[src/rtl/wb_mac_bridge.sv]
`default_nettype none
// ============================================================================
//  Module   : wb_mac_bridge
//  Purpose  : Wishbone classic slave that exposes operand/control registers
//             for an attached arithmetic unit, issues a one-cycle launch
//             strobe, captures the unit's result on its valid strobe and
//             guards the wait with a timeout watchdog. Sticky status bits
//             drive a level interrupt.
//  Revision : 1.0 - initial release
// ----------------------------------------------------------------------------
//  Ports
//    wb_clk_i, wb_rst_ni       clock, synchronous active-low reset
//    wbs_stb_i/cyc_i/we_i      Wishbone classic strobes
//    wbs_sel_i[3:0]            byte enables
//    wbs_adr_i[31:0]           byte address (bits [31:8] decoded)
//    wbs_dat_i[31:0]           write data
//    wbs_ack_o, wbs_dat_o      acknowledge, registered read data
//    op_a_o, op_b_o, op_c_o    operands latched at launch
//    op_rnd_o[1:0]             rounding mode latched at launch
//    op_valid_o                one-cycle launch strobe
//    res_valid_i, res_data_i   result strobe and data from the unit
//    irq_o                     level interrupt, DONE & IRQ_EN (registered)
// ============================================================================
module wb_mac_bridge #(
  parameter logic [31:0] BASE_ADDR = 32'h3000_0000,
  parameter int unsigned TIMEOUT   = 1024
) (
  input  logic        wb_clk_i,
  input  logic        wb_rst_ni,
  input  logic        wbs_stb_i,
  input  logic        wbs_cyc_i,
  input  logic        wbs_we_i,
  input  logic [3:0]  wbs_sel_i,
  input  logic [31:0] wbs_adr_i,
  input  logic [31:0] wbs_dat_i,
  output logic        wbs_ack_o,
  output logic [31:0] wbs_dat_o,
  output logic [15:0] op_a_o,
  output logic [15:0] op_b_o,
  output logic [31:0] op_c_o,
  output logic [1:0]  op_rnd_o,
  output logic        op_valid_o,
  input  logic        res_valid_i,
  input  logic [31:0] res_data_i,
  output logic        irq_o
);

  typedef enum logic [1:0] {
    ST_IDLE   = 2'd0,
    ST_LAUNCH = 2'd1,
    ST_WAIT   = 2'd2
  } state_e;

  localparam logic [15:0] CNT_LAST  = 16'(TIMEOUT - 1);
  localparam logic [7:0]  ADR_OPA   = 8'h00;
  localparam logic [7:0]  ADR_OPB   = 8'h04;
  localparam logic [7:0]  ADR_OPC   = 8'h08;
  localparam logic [7:0]  ADR_CTRL  = 8'h0C;
  localparam logic [7:0]  ADR_STAT  = 8'h10;
  localparam logic [7:0]  ADR_RES   = 8'h14;
  localparam logic [7:0]  ADR_CYC   = 8'h18;

  state_e      state_q, state_d;
  logic        ack_q;
  logic [31:0] dat_q;
  logic [15:0] opa_q, opb_q;
  logic [31:0] opc_q;
  logic [1:0]  rnd_q;
  logic        irq_en_q;
  logic        done_q, tout_q, ovr_q;
  logic [31:0] result_q;
  logic [15:0] cycles_q;
  logic [15:0] cnt_q;
  logic [15:0] op_a_q, op_b_q;
  logic [31:0] op_c_q;
  logic [1:0]  op_rnd_q;
  logic        irq_q;

  logic [7:0]  w_off;
  logic        w_hit, w_req, w_wr, w_rd, w_busy;
  logic        w_ctrl_wr, w_start, w_launch, w_overrun;
  logic        w_w1c, w_capture, w_timeout;
  logic [31:0] w_rdata;

  assign w_off  = wbs_adr_i[7:0];
  assign w_hit  = (wbs_adr_i[31:8] == BASE_ADDR[31:8]);
  // A request is accepted only when no ack is pending, so a held strobe
  // yields one ack every other cycle. Writes commit on the same edge that
  // raises the ack.
  assign w_req  = wbs_stb_i & wbs_cyc_i & w_hit & ~ack_q;
  assign w_wr   = w_req & wbs_we_i;
  assign w_rd   = w_req & ~wbs_we_i;
  assign w_busy = (state_q != ST_IDLE);

  assign w_ctrl_wr = w_wr & (w_off == ADR_CTRL) & wbs_sel_i[0];
  assign w_start   = w_ctrl_wr & wbs_dat_i[0];
  assign w_launch  = w_start & ~w_busy;
  assign w_overrun = w_start & w_busy;
  assign w_w1c     = w_wr & (w_off == ADR_STAT) & wbs_sel_i[0];

  // Result strobe wins over the watchdog when both land in the same cycle.
  assign w_capture = (state_q == ST_WAIT) & res_valid_i;
  assign w_timeout = (state_q == ST_WAIT) & ~res_valid_i & (cnt_q == CNT_LAST);

  always_comb begin
    w_rdata = 32'h0;
    case (w_off)
      ADR_OPA:  w_rdata = {16'h0, opa_q};
      ADR_OPB:  w_rdata = {16'h0, opb_q};
      ADR_OPC:  w_rdata = opc_q;
      ADR_CTRL: w_rdata = {28'h0, irq_en_q, rnd_q, 1'b0};
      ADR_STAT: w_rdata = {28'h0, ovr_q, tout_q, done_q, w_busy};
      ADR_RES:  w_rdata = result_q;
      ADR_CYC:  w_rdata = {16'h0, cycles_q};
      default:  w_rdata = 32'h0;
    endcase
  end

  always_comb begin
    state_d = state_q;
    case (state_q)
      ST_IDLE:   if (w_launch) state_d = ST_LAUNCH;
      ST_LAUNCH: state_d = ST_WAIT;
      ST_WAIT:   if (w_capture || w_timeout) state_d = ST_IDLE;
      default:   state_d = ST_IDLE;
    endcase
  end

  always_ff @(posedge wb_clk_i) begin
    if (!wb_rst_ni) state_q <= ST_IDLE;
    else            state_q <= state_d;
  end

  always_ff @(posedge wb_clk_i) begin
    if (!wb_rst_ni) begin
      ack_q    <= 1'b0;
      dat_q    <= 32'h0;
      opa_q    <= 16'h0;
      opb_q    <= 16'h0;
      opc_q    <= 32'h0;
      rnd_q    <= 2'b00;
      irq_en_q <= 1'b0;
      done_q   <= 1'b0;
      tout_q   <= 1'b0;
      ovr_q    <= 1'b0;
      result_q <= 32'h0;
      cycles_q <= 16'h0;
      cnt_q    <= 16'h0;
      op_a_q   <= 16'h0;
      op_b_q   <= 16'h0;
      op_c_q   <= 32'h0;
      op_rnd_q <= 2'b00;
      irq_q    <= 1'b0;
    end else begin
      ack_q <= w_req;
      dat_q <= w_rd ? w_rdata : 32'h0;

      if (w_wr && (w_off == ADR_OPA)) begin
        if (wbs_sel_i[0]) opa_q[7:0]  <= wbs_dat_i[7:0];
        if (wbs_sel_i[1]) opa_q[15:8] <= wbs_dat_i[15:8];
      end
      if (w_wr && (w_off == ADR_OPB)) begin
        if (wbs_sel_i[0]) opb_q[7:0]  <= wbs_dat_i[7:0];
        if (wbs_sel_i[1]) opb_q[15:8] <= wbs_dat_i[15:8];
      end
      if (w_wr && (w_off == ADR_OPC)) begin
        for (int i = 0; i < 4; i++) begin
          if (wbs_sel_i[i]) opc_q[8*i +: 8] <= wbs_dat_i[8*i +: 8];
        end
      end
      if (w_ctrl_wr) begin
        rnd_q    <= wbs_dat_i[2:1];
        irq_en_q <= wbs_dat_i[3];
      end

      // The rounding mode is taken from the launching write itself so that
      // firmware can set RND and START with a single CTRL store.
      if (w_launch) begin
        op_a_q   <= opa_q;
        op_b_q   <= opb_q;
        op_c_q   <= opc_q;
        op_rnd_q <= wbs_dat_i[2:1];
        cnt_q    <= 16'h0;
      end else if (state_q == ST_WAIT) begin
        cnt_q <= cnt_q + 16'd1;
      end

      if (w_capture) begin
        result_q <= res_data_i;
        cycles_q <= cnt_q + 16'd1;
      end

      // Set conditions take precedence over write-1-to-clear.
      if (w_capture)                       done_q <= 1'b1;
      else if (w_launch)                   done_q <= 1'b0;
      else if (w_w1c && wbs_dat_i[1])      done_q <= 1'b0;

      if (w_timeout)                       tout_q <= 1'b1;
      else if (w_launch)                   tout_q <= 1'b0;
      else if (w_w1c && wbs_dat_i[2])      tout_q <= 1'b0;

      if (w_overrun)                       ovr_q  <= 1'b1;
      else if (w_w1c && wbs_dat_i[3])      ovr_q  <= 1'b0;

      irq_q <= done_q & irq_en_q;
    end
  end

  assign wbs_ack_o  = ack_q;
  assign wbs_dat_o  = dat_q;
  assign op_a_o     = op_a_q;
  assign op_b_o     = op_b_q;
  assign op_c_o     = op_c_q;
  assign op_rnd_o   = op_rnd_q;
  assign op_valid_o = (state_q == ST_LAUNCH);
  assign irq_o      = irq_q;

endmodule
`default_nettype wire

[config.mk]
export PLATFORM = ihp-sg13g2
export DESIGN_NAME = wb_mac_bridge
export DESIGN_NICKNAME = d
export VERILOG_FILES = /design/src/rtl/wb_mac_bridge.sv
export SDC_FILE = /design/constraint.sdc
export NUM_CORES = 1
export LEC_CHECK = 0
export BUFFER_PORTS_ARGS = -buffer_cell sg13g2_buf_2
export CORE_MARGIN = 30
export CORE_UTILIZATION = 50
export CTS_CLUSTER_SIZE = 6
export DETAILED_ROUTE_END_ITERATION = 10
export HOLD_SLACK_MARGIN = 0.06
export PLACE_DENSITY = 0.74
export SYNTH_ARGS = -nofsm -noshare
export SYNTH_HDL_FRONTEND = slang
export SYNTH_SLANG_ARGS = --single-unit
[constraint.sdc]
create_clock -name wb_clk_i -period 1.83 [get_ports wb_clk_i]
set_input_delay 0.366 -clock wb_clk_i [delete_from_list [all_inputs] [get_ports wb_clk_i]]
set_output_delay 0.366 -clock wb_clk_i [all_outputs]
set_load 0.02 [all_outputs]
==> insert_results.sql, run 1 <==
INSERT INTO impl_metrics (metric_group, metric, value, unit) VALUES
('die', 'die_h', '266', 'µm'),
('synth', 'count_leader_synth', 'sg13g2_dfrbpq_1', ''),
('grt', 'antenna_found_initial', '0', ''),
('power', 'power.leakage', '1110', 'nW'),
('synth', 'ys_top_cells_by_area', 'sg13g2_dfrbpq_1, sg13g2_a21oi_1, sg13g2_o21ai_1', ''),
('final_layout', 'area_delta_synth_final', '26.6', '%'),
('cts', 'clock_path_buffers', '3', ''),
('synth', 'ys_seq_elements', '236', ''),
('detailed_routing', 'route.vias.total', '10000', ''),
('final_layout', 'layout.area.seq', '11600', 'µm²'),
('place', 'io_buffer_count', '206', ''),
('cts', 'ctsRootBufferMaster', 'sg13g2_buf_8', ''),
('detailed_routing', 'routed_wire_length_per_instance', '30.0', 'µm'),
('synth', 'syn_area_per_cell', '17.9', 'µm²'),
('sta', 'maxSlewHeadroom', '0.845', ''),
('detailed_routing', 'drc', '0', ''),
('cts', 'cts-hold-fix-buffers', '0', ''),
('synth', 'synth_seq_area_share', '0.546', ''),
('detailed_routing', 'count_of_routing_violations_after_the_opening_detailed_route_iteration', '540', ''),
('cts', 'cts_tree', 'done', ''),
('synth', 'synth_ff_type', 'sg13g2_dfrbpq_1', ''),
('synth', 'synthesis.yosys.warnings', '1', ''),
('place', 'dp_slack', '-0.00350', 'ns'),
('sta', 'setup_viol', '0', ''),
('cts', 'postCtsSetupRepairBufs', '0', ''),
('sta', 'final_max_slew_viol_count', '0', ''),
('sta', 'drv_fanout', '0', ''),
('final_layout', 'layoutNonFillerInstCount', '1708', ''),
('die', 'std_cell_rows', '54', ''),
('detailed_routing', 'totalWireLength', '51200', 'µm'),
('die', 'initial_core_util', '0.505', ''),
('synth', 'syn_inst', '1182', ''),
('detailed_routing', 'route.antenna.remaining_nets', '0', ''),
('grt', 'grt_pass1_vias', '10300', ''),
('sta', 'fmax', '632', 'MHz'),
('final_layout', 'multi_input_comb_area', '8210', 'µm²'),
('sta', 'hold_viol_final', '0', ''),
('die', 'floorplan.core_area', '41900', 'µm²'),
('flow_run', 'max_cap_viol_count', '0', ''),
('synth', 'synth_commonest_cells', 'sg13g2_dfrbpq_1, sg13g2_a21oi_1, sg13g2_o21ai_1', ''),
('final_layout', 'stdcell_area', '26800', 'µm²'),
('cts', 'cts_max_level', '3', ''),
('cts', 'tritoncts_num_sinks', '236', ''),
('setup_path', 'required', '1.99', 'ns'),
('sta', 'timing_worst_slew_pin_value', '0.388', 'ns'),
('die', 'top_level_ports', '207', ''),
('cts', 'clock_transition_time_at_the_flip_flop_clock_pins_of_the_worst_setup_and_hold_paths', '0.02', 'ns'),
('final_layout', 'insertedDiodeCount', '0', ''),
('synth', 'synth.largest_area_cell', 'sg13g2_dfrbpq_1', ''),
('grt', 'grt_first_pass_wirelength', '75400', 'µm'),
('sta', 'finalCritPeriodShare', '0.864', ''),
('cts', 'clk_latency', '0.31', 'ns'),
('grt', 'gr-usage-all-layers', '0.0947', ''),
('power', 'power_density', '464', 'nW/µm²'),
('setup_path', 'critical_path_start_end_classification', 'in -> reg', ''),
('hold_path', 'min_path_type', 'in -> reg', ''),
('synth', 'synth_cell_type_count', '37', ''),
('place', 'gpl.final_weighted_congestion', '0.563', ''),
('place', 'post-place-cells', '1658', ''),
('die', 'die_extent_in_x', '266', 'µm'),
('setup_path', 'worstSetupEndpointType', 'register', ''),
('sta', 'layout_setup_ws', '0.248', 'ns'),
('die', 'area_of_the_die', '70700', 'µm²'),
('place', 'dpl.hpwl', '41800', 'µm'),
('final_layout', 'final_nets', '1815', ''),
('final_layout', 'share_of_post_route_cells_with_drive_strength_above_1', '0.187', ''),
('grt', 'grt_max_degree', '9', ''),
('sta', 'finalSetupTns', '0', 'ns'),
('setup_path', 'critical_path_arrival', '1.75', 'ns'),
('outcome', 'outcome', 'complete, no violations', ''),
('cts', 'cts_buffers', '49', '');
worst paths after layout:
| kind | cells past startpoint | slack [ns] | endpoint | from |
|---|---|---|---|---|
| worst min register to register | 2 | 0.30 | result_q[17]$_SDFFE_PN0P_ | result_q[17]$_SDFFE_PN0P_ |
| worst min-delay path | 3 | 0.23 | result_q[4]$_SDFFE_PN0P_ | res_data_i[4] |
| worst max-delay path | 10 | 0.25 | op_c_o[0]$_SDFFE_PN0P_ | wbs_adr_i[12] |
| worst max register to register | 9 | 0.29 | op_c_o[0]$_SDFFE_PN0P_ | wbs_ack_o$_SDFF_PN0_ |
cells in the final DEF (no fill, tap or decap), drive strengths merged, types with 4 or more instances in the layout:
cell type and n:
buf 413, dfrbpq 236, tiehi 236, a21oi 137, o21ai 108, nand2 99, nand3 88, and2 81
nor2 55, mux2 51, a22oi 48, nand4 31, nor4 21, nor3 17, nor2b 15, xor2 13
xnor2 12, a221oi 8, inv 8, and3 7, or4 6, nand2b 4
per-stage QoR:
step                      utilization  hold slack [ns]  total power [mW]
final                           0.640            0.228              12.4
after global routing            0.640            0.183              12.7
after CTS                       0.640            0.200              12.5
after detailed placement        0.591            0.290              7.31
after global placement          0.591            0.286              7.31
after floorplan                     -            0.266              7.20
report_power, final:
part	switching (mW)	total (mW)	internal [mW]
Sequential	0.00350	7.00	7.00
Combinational	0.181	0.275	0.0940
Clock	1.64	5.17	3.52
Total	1.83	12.4	10.6
per-layer routing:
metal	vias to the layer above	routed length [µm]	global-route usage
Metal3	241	23900	0.157
Metal2	4607	25600	0.225
Metal1	5194	-	-
Metal4	0	1660	0.00298
Metal5	-	0	0
flip-flops by register name, indices dropped and copies added (netlist names):
name,flops
irq_o,1
state_q,2
op_rnd_o,2
cycles_q,16
wbs_ack_o,1
op_a_o,16
wbs_dat_o,32
op_b_o,16
opc_q,32
tout_q,1
done_q,1
opb_q,16
ovr_q,1
rnd_q,2
result_q,32
opa_q,16
cnt_q,16
irq_en_q,1
op_c_o,32
kinds of logic (layout without fill, tap and decap cells):
family	count (synthesis)	count (layout)	share of synthesized area
muxes	51	51	0.0437
buffers and inverters	130	421	0.0667
other	1	236	0.000342
and+or+nand+nor	435	435	0.190
AOI/OAI and AO/OA	304	304	0.137
DFF	236	236	0.546
xor gates and xnor gates	25	25	0.0171
critical path, stage by stage:
cell and delay [ns]:
sg13g2_buf_2 0.07, sg13g2_nor4_2 0.17, sg13g2_nand4_1 0.14, sg13g2_buf_1 0.13
sg13g2_nor4_2 0.21, sg13g2_buf_8 0.15, sg13g2_buf_8 0.09, sg13g2_buf_2 0.12
sg13g2_nand3_1 0.15, sg13g2_a21oi_1 0.14
layout make-up:
type | instances | area share
Clock buffer | 49 | 0.0755
Inverter | 7 | 0.00142
Sequential cell | 236 | 0.431
Clock inverter | 1 | 0.000406
Multi-Input combinational cell | 815 | 0.306
Tie cell | 236 | 0.0638
Timing Repair Buffer | 364 | 0.122
Note: power is estimated with default switching activity, not from simulation.
==> run 2, diff against run 1 <==
Settings changed: PLACE_DENSITY 0.74 to 0.86.
==> run 2 against run 1 <==
Final cell count is 0.12% higher. Critical endpoint is now op_c_o[30]$_SDFFE_PN0P_. Highest routed layer is now Metal5. Non-clock buffer count up 2. Largest power group unchanged. Clock skew grew 0.0076 ns.
==> insert_results.sql, run 2 (same netlist as run 1, synthesis figures left out) <==
INSERT INTO impl_metrics (metric_group, metric, value, unit) VALUES
('detailed_routing', 'route.metal4.wl', '2670', 'µm'),
('outcome', 'outcome', 'complete, no violations', ''),
('cts', 'cts-hold-fix-buffers', '0', ''),
('detailed_routing', 'route.antenna.remaining_nets', '0', ''),
('setup_path', 'r2r_cells', '6', ''),
('sta', 'setup_viol', '0', ''),
('sta', 'worst_skew', '0.0161', 'ns'),
('grt', 'gr-usage-all-layers', '0.0987', ''),
('place', 'io_buffer_count', '206', ''),
('detailed_routing', 'route.vias.total', '10600', ''),
('grt', 'antenna_found_initial', '0', ''),
('cts', 'clk_latency', '0.32', 'ns'),
('cts', 'clock_path_buffers', '3', ''),
('setup_path', 'timing.critical_path.from_type', 'input port', ''),
('setup_path', 'worstSetupEndpointType', 'register', ''),
('detailed_routing', 'totalWireLength', '53300', 'µm'),
('cts', 'tritoncts_num_sinks', '236', ''),
('setup_path', 'worstReg2RegStart', 'cnt_q[0]$_SDFFE_PP0P_', ''),
('place', 'dpl.hpwl', '42200', 'µm'),
('hold_path', 'min_path_type', 'in -> reg', ''),
('sta', 'finalCritPeriodShare', '0.875', ''),
('detailed_routing', 'drt-pass1-iter-count', '5', ''),
('place', 'dp_slack', '-0.0541', 'ns'),
('power', 'max-vdd-ir-drop', '8.74', 'mV'),
('grt', 'grt_pass1_vias', '10300', ''),
('sta', 'final_max_slew_viol_count', '0', ''),
('grt', 'grt_first_pass_wirelength', '78200', 'µm'),
('cts', 'postCtsSetupRepairBufs', '0', ''),
('die', 'top_level_ports', '207', ''),
('final_layout', 'finish.utilization', '0.640', ''),
('detailed_routing', 'routed_wire_length_per_instance', '31.2', 'µm'),
('sta', 'maxSlewHeadroom', '0.844', ''),
('setup_path', 'critical_path_start_end_classification', 'in -> reg', ''),
('setup_path', 'worstPathMaxFanout', '8', ''),
('final_layout', 'share_of_post_route_cells_with_drive_strength_above_1', '0.189', ''),
('detailed_routing', 'detail_route.vias_per_cell', '6.17', ''),
('die', 'die_h', '266', 'µm'),
('flow_run', 'max_cap_viol_count', '0', ''),
('sta', 'timing_worst_slew_pin_value', '0.391', 'ns'),
('setup_path', 'timing.reg2reg.setup_slack', '0.25', 'ns'),
('setup_path', 'critical_path_arrival', '1.78', 'ns'),
('die', 'area_of_the_die', '70700', 'µm²'),
('setup_path', 'setup.worst_path.start', 'wbs_adr_i[12]', ''),
('cts', 'cts_tree', 'done', ''),
('place', 'gpl.final_weighted_congestion', '0.566', ''),
('die', 'std_cell_rows', '54', ''),
('cts', 'ctsRootBufferMaster', 'sg13g2_buf_8', ''),
('die', 'floorplan.core_area', '41900', 'µm²'),
('die', 'nWellTaps', '0', ''),
('cts', 'cts_max_level', '3', ''),
('sta', 'layout_setup_ws', '0.230', 'ns'),
('setup_path', 'required', '2.01', 'ns'),
('sta', 'hold_viol_final', '0', ''),
('sta', 'grt_setup_unrepaired', 'false', ''),
('setup_path', 'destination_of_the_critical_timing_path', 'op_c_o[30]$_SDFFE_PN0P_', ''),
('detailed_routing', 'detailroute.wirelength.metal3', '23600', 'µm'),
('grt', 'grt_max_degree', '9', ''),
('setup_path', 'worstReg2RegEnd', 'cycles_q[12]$_SDFFE_PN0P_', ''),
('sta', 'drv_fanout', '0', ''),
('detailed_routing', 'drc', '0', ''),
('cts', 'clock_transition_time_at_the_flip_flop_clock_pins_of_the_worst_setup_and_hold_paths', '0.02', 'ns'),
('power', 'power.leakage', '1120', 'nW'),
('final_layout', 'layout.cells.most_common_list', 'sg13g2_dfrbpq_1, sg13g2_tiehi, sg13g2_buf_2, sg13g2_a21oi_1, sg13g2_buf_1', ''),
('cts', 'cts-resized-gates', '0', ''),
('cts', 'cts_buffers', '49', ''),
('die', 'initial_core_util', '0.505', ''),
('sta', 'finalWorstPathRequiredPeriod', '1.60', 'ns'),
('die', 'die_extent_in_x', '266', 'µm'),
('final_layout', 'area_delta_synth_final', '26.7', '%'),
('grt', 'grt-ovfl-total', '0', ''),
('final_layout', 'final_nets', '1817', ''),
('power', 'power_density', '464', 'nW/µm²'),
('detailed_routing', 'drt_metal2_wl', '26900', 'µm'),
('detailed_routing', 'count_of_routing_violations_after_the_opening_detailed_route_iteration', '793', ''),
('sta', 'fmax', '625', 'MHz'),
('final_layout', 'insertedDiodeCount', '0', '');
==> run 2: cell count changes in the layout (fill, tap and decap cells not counted), sizes merged <==
cell	before	now
buf	413	415
==> run 2: where the power goes <==
part | internal (mW) | switching, mW
Combinational | 0.0942 | 0.188
Clock | 3.52 | 1.67
Sequential | 7.00 | 0.00330
Total | 10.6 | 1.86
==> run 2: area by class of cell <==
cell class,instances,area (µm²)
fill,2027,15100
sequential,236,11600
multi-input combinational,815,8210
timing repair buffer,366,3300
clock buffer,49,2030
tie,236,1710
inverter,7,38.1
clock inverter,1,10.9
==> run 2: per-stage QoR <==
step                      cells  hold slack [ns]  power (mW)  setup TNS, ns  instance area (µm²)
after detailed placement   1660            0.292        7.32         -0.356                24800
after floorplan            1417            0.266        7.20              0                22900
final                      1710            0.220        12.5              0                26900
after global routing       1710            0.169        12.7              0                26900
after global placement     1659            0.286        7.31              0                24800
after CTS                  1710            0.189        12.5              0                26900
==> run 2: how the worst min path moves through the flow <==
stage	end	slack, ns	from	cells past startpoint
floorplan	irq_o$_SDFF_PN0_	0.27	done_q$_SDFFE_PN0P_	1
global placement	result_q[29]$_SDFFE_PN0P_	0.29	result_q[29]$_SDFFE_PN0P_	2
detailed placement	op_rnd_o[1]$_SDFFE_PN0P_	0.29	op_rnd_o[1]$_SDFFE_PN0P_	2
CTS	result_q[5]$_SDFFE_PN0P_	0.19	res_data_i[5]	3
global route	result_q[5]$_SDFFE_PN0P_	0.17	res_data_i[5]	3
finish	result_q[5]$_SDFFE_PN0P_	0.22	res_data_i[5]	3
==> run 2: worst max-delay path, cell delays in order <==
cell and delay [ns]:
sg13g2_buf_2 0.06, sg13g2_nor4_2 0.17, sg13g2_nand4_1 0.14, sg13g2_buf_1 0.14
sg13g2_nor4_2 0.16, sg13g2_buf_8 0.14, sg13g2_buf_8 0.07, sg13g2_buf_1 0.15
sg13g2_buf_2 0.16, sg13g2_nand3_1 0.12, sg13g2_a21oi_1 0.09
==> run 2: layer usage <==
metal | share of wire | vias to the layer above | global-route usage
Metal5 | 0.0020 | - | 0
Metal2 | 0.51 | 4891 | 0.247
Metal3 | 0.44 | 470 | 0.154
Metal4 | 0.050 | 18 | 0.00366
Metal1 | - | 5175 | -
==> run 3, diff against run 2 <==
Settings changed: CORE_UTILIZATION 50 to 57, PLACE_DENSITY 0.86 to 0.95.
==> run 3 against run 2 <==
Die area fell by 9.6%. Routed wire length is 14% higher. Sequential share of layout area shrank 0.16 points. First-iteration DRC count rose by 60%. Final area up 0.37%. Clock power increased by 1%. Clock skew grew 0.00059 ns. Critical endpoint is now op_a_o[7]$_SDFFE_PN0P_. Largest cell class unchanged.
==> insert_results.sql, run 3 (same netlist as run 1, synthesis figures left out) <==
INSERT INTO impl_metrics (metric_group, metric, value, unit) VALUES
('place', 'dpl.hpwl', '42900', 'µm'),
('cts', 'cts_buffers', '49', ''),
('die', 'initial_core_util', '0.583', ''),
('setup_path', 'critical_path_start_end_classification', 'in -> reg', ''),
('cts', 'ctsRootBufferMaster', 'sg13g2_buf_8', ''),
('cts', 'cts-hold-fix-buffers', '0', ''),
('detailed_routing', 'drt-pass1-iter-count', '5', ''),
('sta', 'maxSlewHeadroom', '0.832', ''),
('die', 'std_cell_rows', '50', ''),
('grt', 'grt.metal4_usage', '0.0132', ''),
('power', 'power_density', '465', 'nW/µm²'),
('sta', 'finalWorstPathRequiredPeriod', '1.65', 'ns'),
('final_layout', 'share_of_post_route_cells_with_drive_strength_above_1', '0.188', ''),
('sta', 'finalSetupTns', '0', 'ns'),
('grt', 'gr-usage-all-layers', '0.121', ''),
('setup_path', 'timing.critical_path.from_type', 'input port', ''),
('final_layout', 'finish.utilization', '0.741', ''),
('setup_path', 'worstPathMaxFanout', '8', ''),
('sta', 'worst_skew', '0.0167', 'ns'),
('sta', 'setup_viol', '0', ''),
('cts', 'clock_path_buffers', '3', ''),
('place', 'io_buffer_count', '206', ''),
('cts', 'cts_max_level', '3', ''),
('die', 'floorplan.core_area', '36400', 'µm²'),
('grt', 'antenna_found_initial', '0', ''),
('sta', 'timing_worst_slew_pin_value', '0.420', 'ns'),
('sta', 'final_worst_hold_slack', '0.221', 'ns'),
('grt', 'grt_pass1_vias', '11100', ''),
('grt', 'grt-ovfl-total', '0', ''),
('power', 'max-vdd-ir-drop', '8.36', 'mV'),
('cts', 'tritoncts_num_sinks', '236', ''),
('cts', 'cts_tree', 'done', ''),
('detailed_routing', 'detail_route.vias_per_cell', '6.89', ''),
('sta', 'hold_viol_final', '0', ''),
('flow_run', 'max_cap_viol_count', '0', ''),
('grt', 'grt_first_pass_wirelength', '88400', 'µm'),
('final_layout', 'area_delta_synth_final', '27.2', '%'),
('final_layout', 'final_nets', '1813', ''),
('detailed_routing', 'route.antenna.remaining_nets', '0', ''),
('die', 'die_h', '253', 'µm'),
('hold_path', 'min_path_type', 'in -> reg', ''),
('power', 'finalPower', '12.5', 'mW'),
('grt', 'use_metal2', '0.313', ''),
('sta', 'finalCritPeriodShare', '0.900', ''),
('cts', 'postCtsSetupRepairBufs', '0', ''),
('cts', 'clk_latency', '0.32', 'ns'),
('detailed_routing', 'count_of_routing_violations_after_the_opening_detailed_route_iteration', '1270', ''),
('detailed_routing', 'routed_wire_length_per_instance', '35.6', 'µm'),
('place', 'gpl.final_weighted_congestion', '0.567', ''),
('grt', 'gr-usage-metal3', '0.174', ''),
('detailed_routing', 'totalWireLength', '60800', 'µm'),
('setup_path', 'critical_path_arrival', '1.82', 'ns'),
('hold_path', 'worstHoldPathCells', '3', ''),
('setup_path', 'worstSetupEndpointType', 'register', ''),
('setup_path', 'r2r_cells', '7', ''),
('cts', 'clock_transition_time_at_the_flip_flop_clock_pins_of_the_worst_setup_and_hold_paths', '0.02', 'ns'),
('die', 'top_level_ports', '207', ''),
('cts', 'cts-resized-gates', '0', ''),
('sta', 'grt_setup_unrepaired', 'false', ''),
('outcome', 'outcome', 'complete, no violations', ''),
('final_layout', 'layout.cells.most_common_list', 'sg13g2_dfrbpq_1, sg13g2_tiehi, sg13g2_buf_2, sg13g2_a21oi_1, sg13g2_buf_1', ''),
('place', 'post-place-cells', '1656', ''),
('final_layout', 'layout.filler_cells', '1360', ''),
('detailed_routing', 'route.vias.total', '11800', ''),
('die', 'die_extent_in_x', '253', 'µm'),
('setup_path', 'required', '2.00', 'ns'),
('sta', 'drv_fanout', '0', ''),
('power', 'power.leakage', '815', 'nW'),
('final_layout', 'insertedDiodeCount', '0', ''),
('grt', 'peak_usage_layer_in_the_global_routing_report', 'Metal2', ''),
('final_layout', 'layoutNonFillerInstCount', '1706', ''),
('die', 'nWellTaps', '0', ''),
('sta', 'final_max_slew_viol_count', '0', ''),
('grt', 'grt_max_degree', '9', ''),
('die', 'area_of_the_die', '63900', 'µm²'),
('detailed_routing', 'drc', '0', ''),
('sta', 'fmax', '607', 'MHz');
[run 3: worst max-delay path: stages]
cell and delay [ns]:
sg13g2_buf_2 0.08, sg13g2_nor4_2 0.25, sg13g2_nand4_1 0.26, sg13g2_nor2_2 0.32
sg13g2_buf_8 0.17, sg13g2_buf_1 0.11, sg13g2_nand3_1 0.14, sg13g2_a21oi_1 0.12
[run 3: stage by stage]
step           setup WS [ns]  instance area [µm²]
2_1_floorplan          0.306                22900
3_3_place_gp          0.0473                24900
3_5_place_dp        -0.00294                24900
4_1_cts                0.272                27000
5_1_grt                0.178                27000
6_report               0.183                27000
[run 3: path summary, 6_finish.rpt]
kind	from	to	slack [ns]
max	wbs_adr_i[0]	op_a_o[7]$_SDFFE_PN0P_	0.18
min	res_data_i[2]	result_q[2]$_SDFFE_PN0P_	0.22
max reg2reg	wbs_ack_o$_SDFF_PN0_	opc_q[22]$_SDFFE_PN0P_	0.27
min reg2reg	op_b_o[5]$_SDFFE_PN0P_	op_b_o[5]$_SDFFE_PN0P_	0.30
[run 3: final cells by class]
cell class / count / area, µm² / area share
clock inverters: 1 / 10.9 / 0.000404
clock buffers: 49 / 2030 / 0.0752
multi-input cells: 815 / 8210 / 0.305
repair buffers: 362 / 3400 / 0.126
flip-flops and latches: 236 / 11600 / 0.429
inverters: 7 / 38.1 / 0.00141
tie cells: 236 / 1710 / 0.0635
[run 3: report_power, final]
| group | internal [mW] | switching [mW] | total (mW) |
|---|---|---|---|
| combinational | 0.0944 | 0.209 | 0.303 |
| sequential | 7.00 | 0.00319 | 7.00 |
| clock | 3.53 | 1.72 | 5.24 |
[run 3: metal layers]
layer / wire (µm) / part of all wire / vias to the layer above
Metal5: 232 / 0.0038 / -
Metal4: 6510 / 0.11 / 34
Metal3: 24900 / 0.41 / 1009
Metal2: 29100 / 0.48 / 5536
Metal1: - / - / 5180
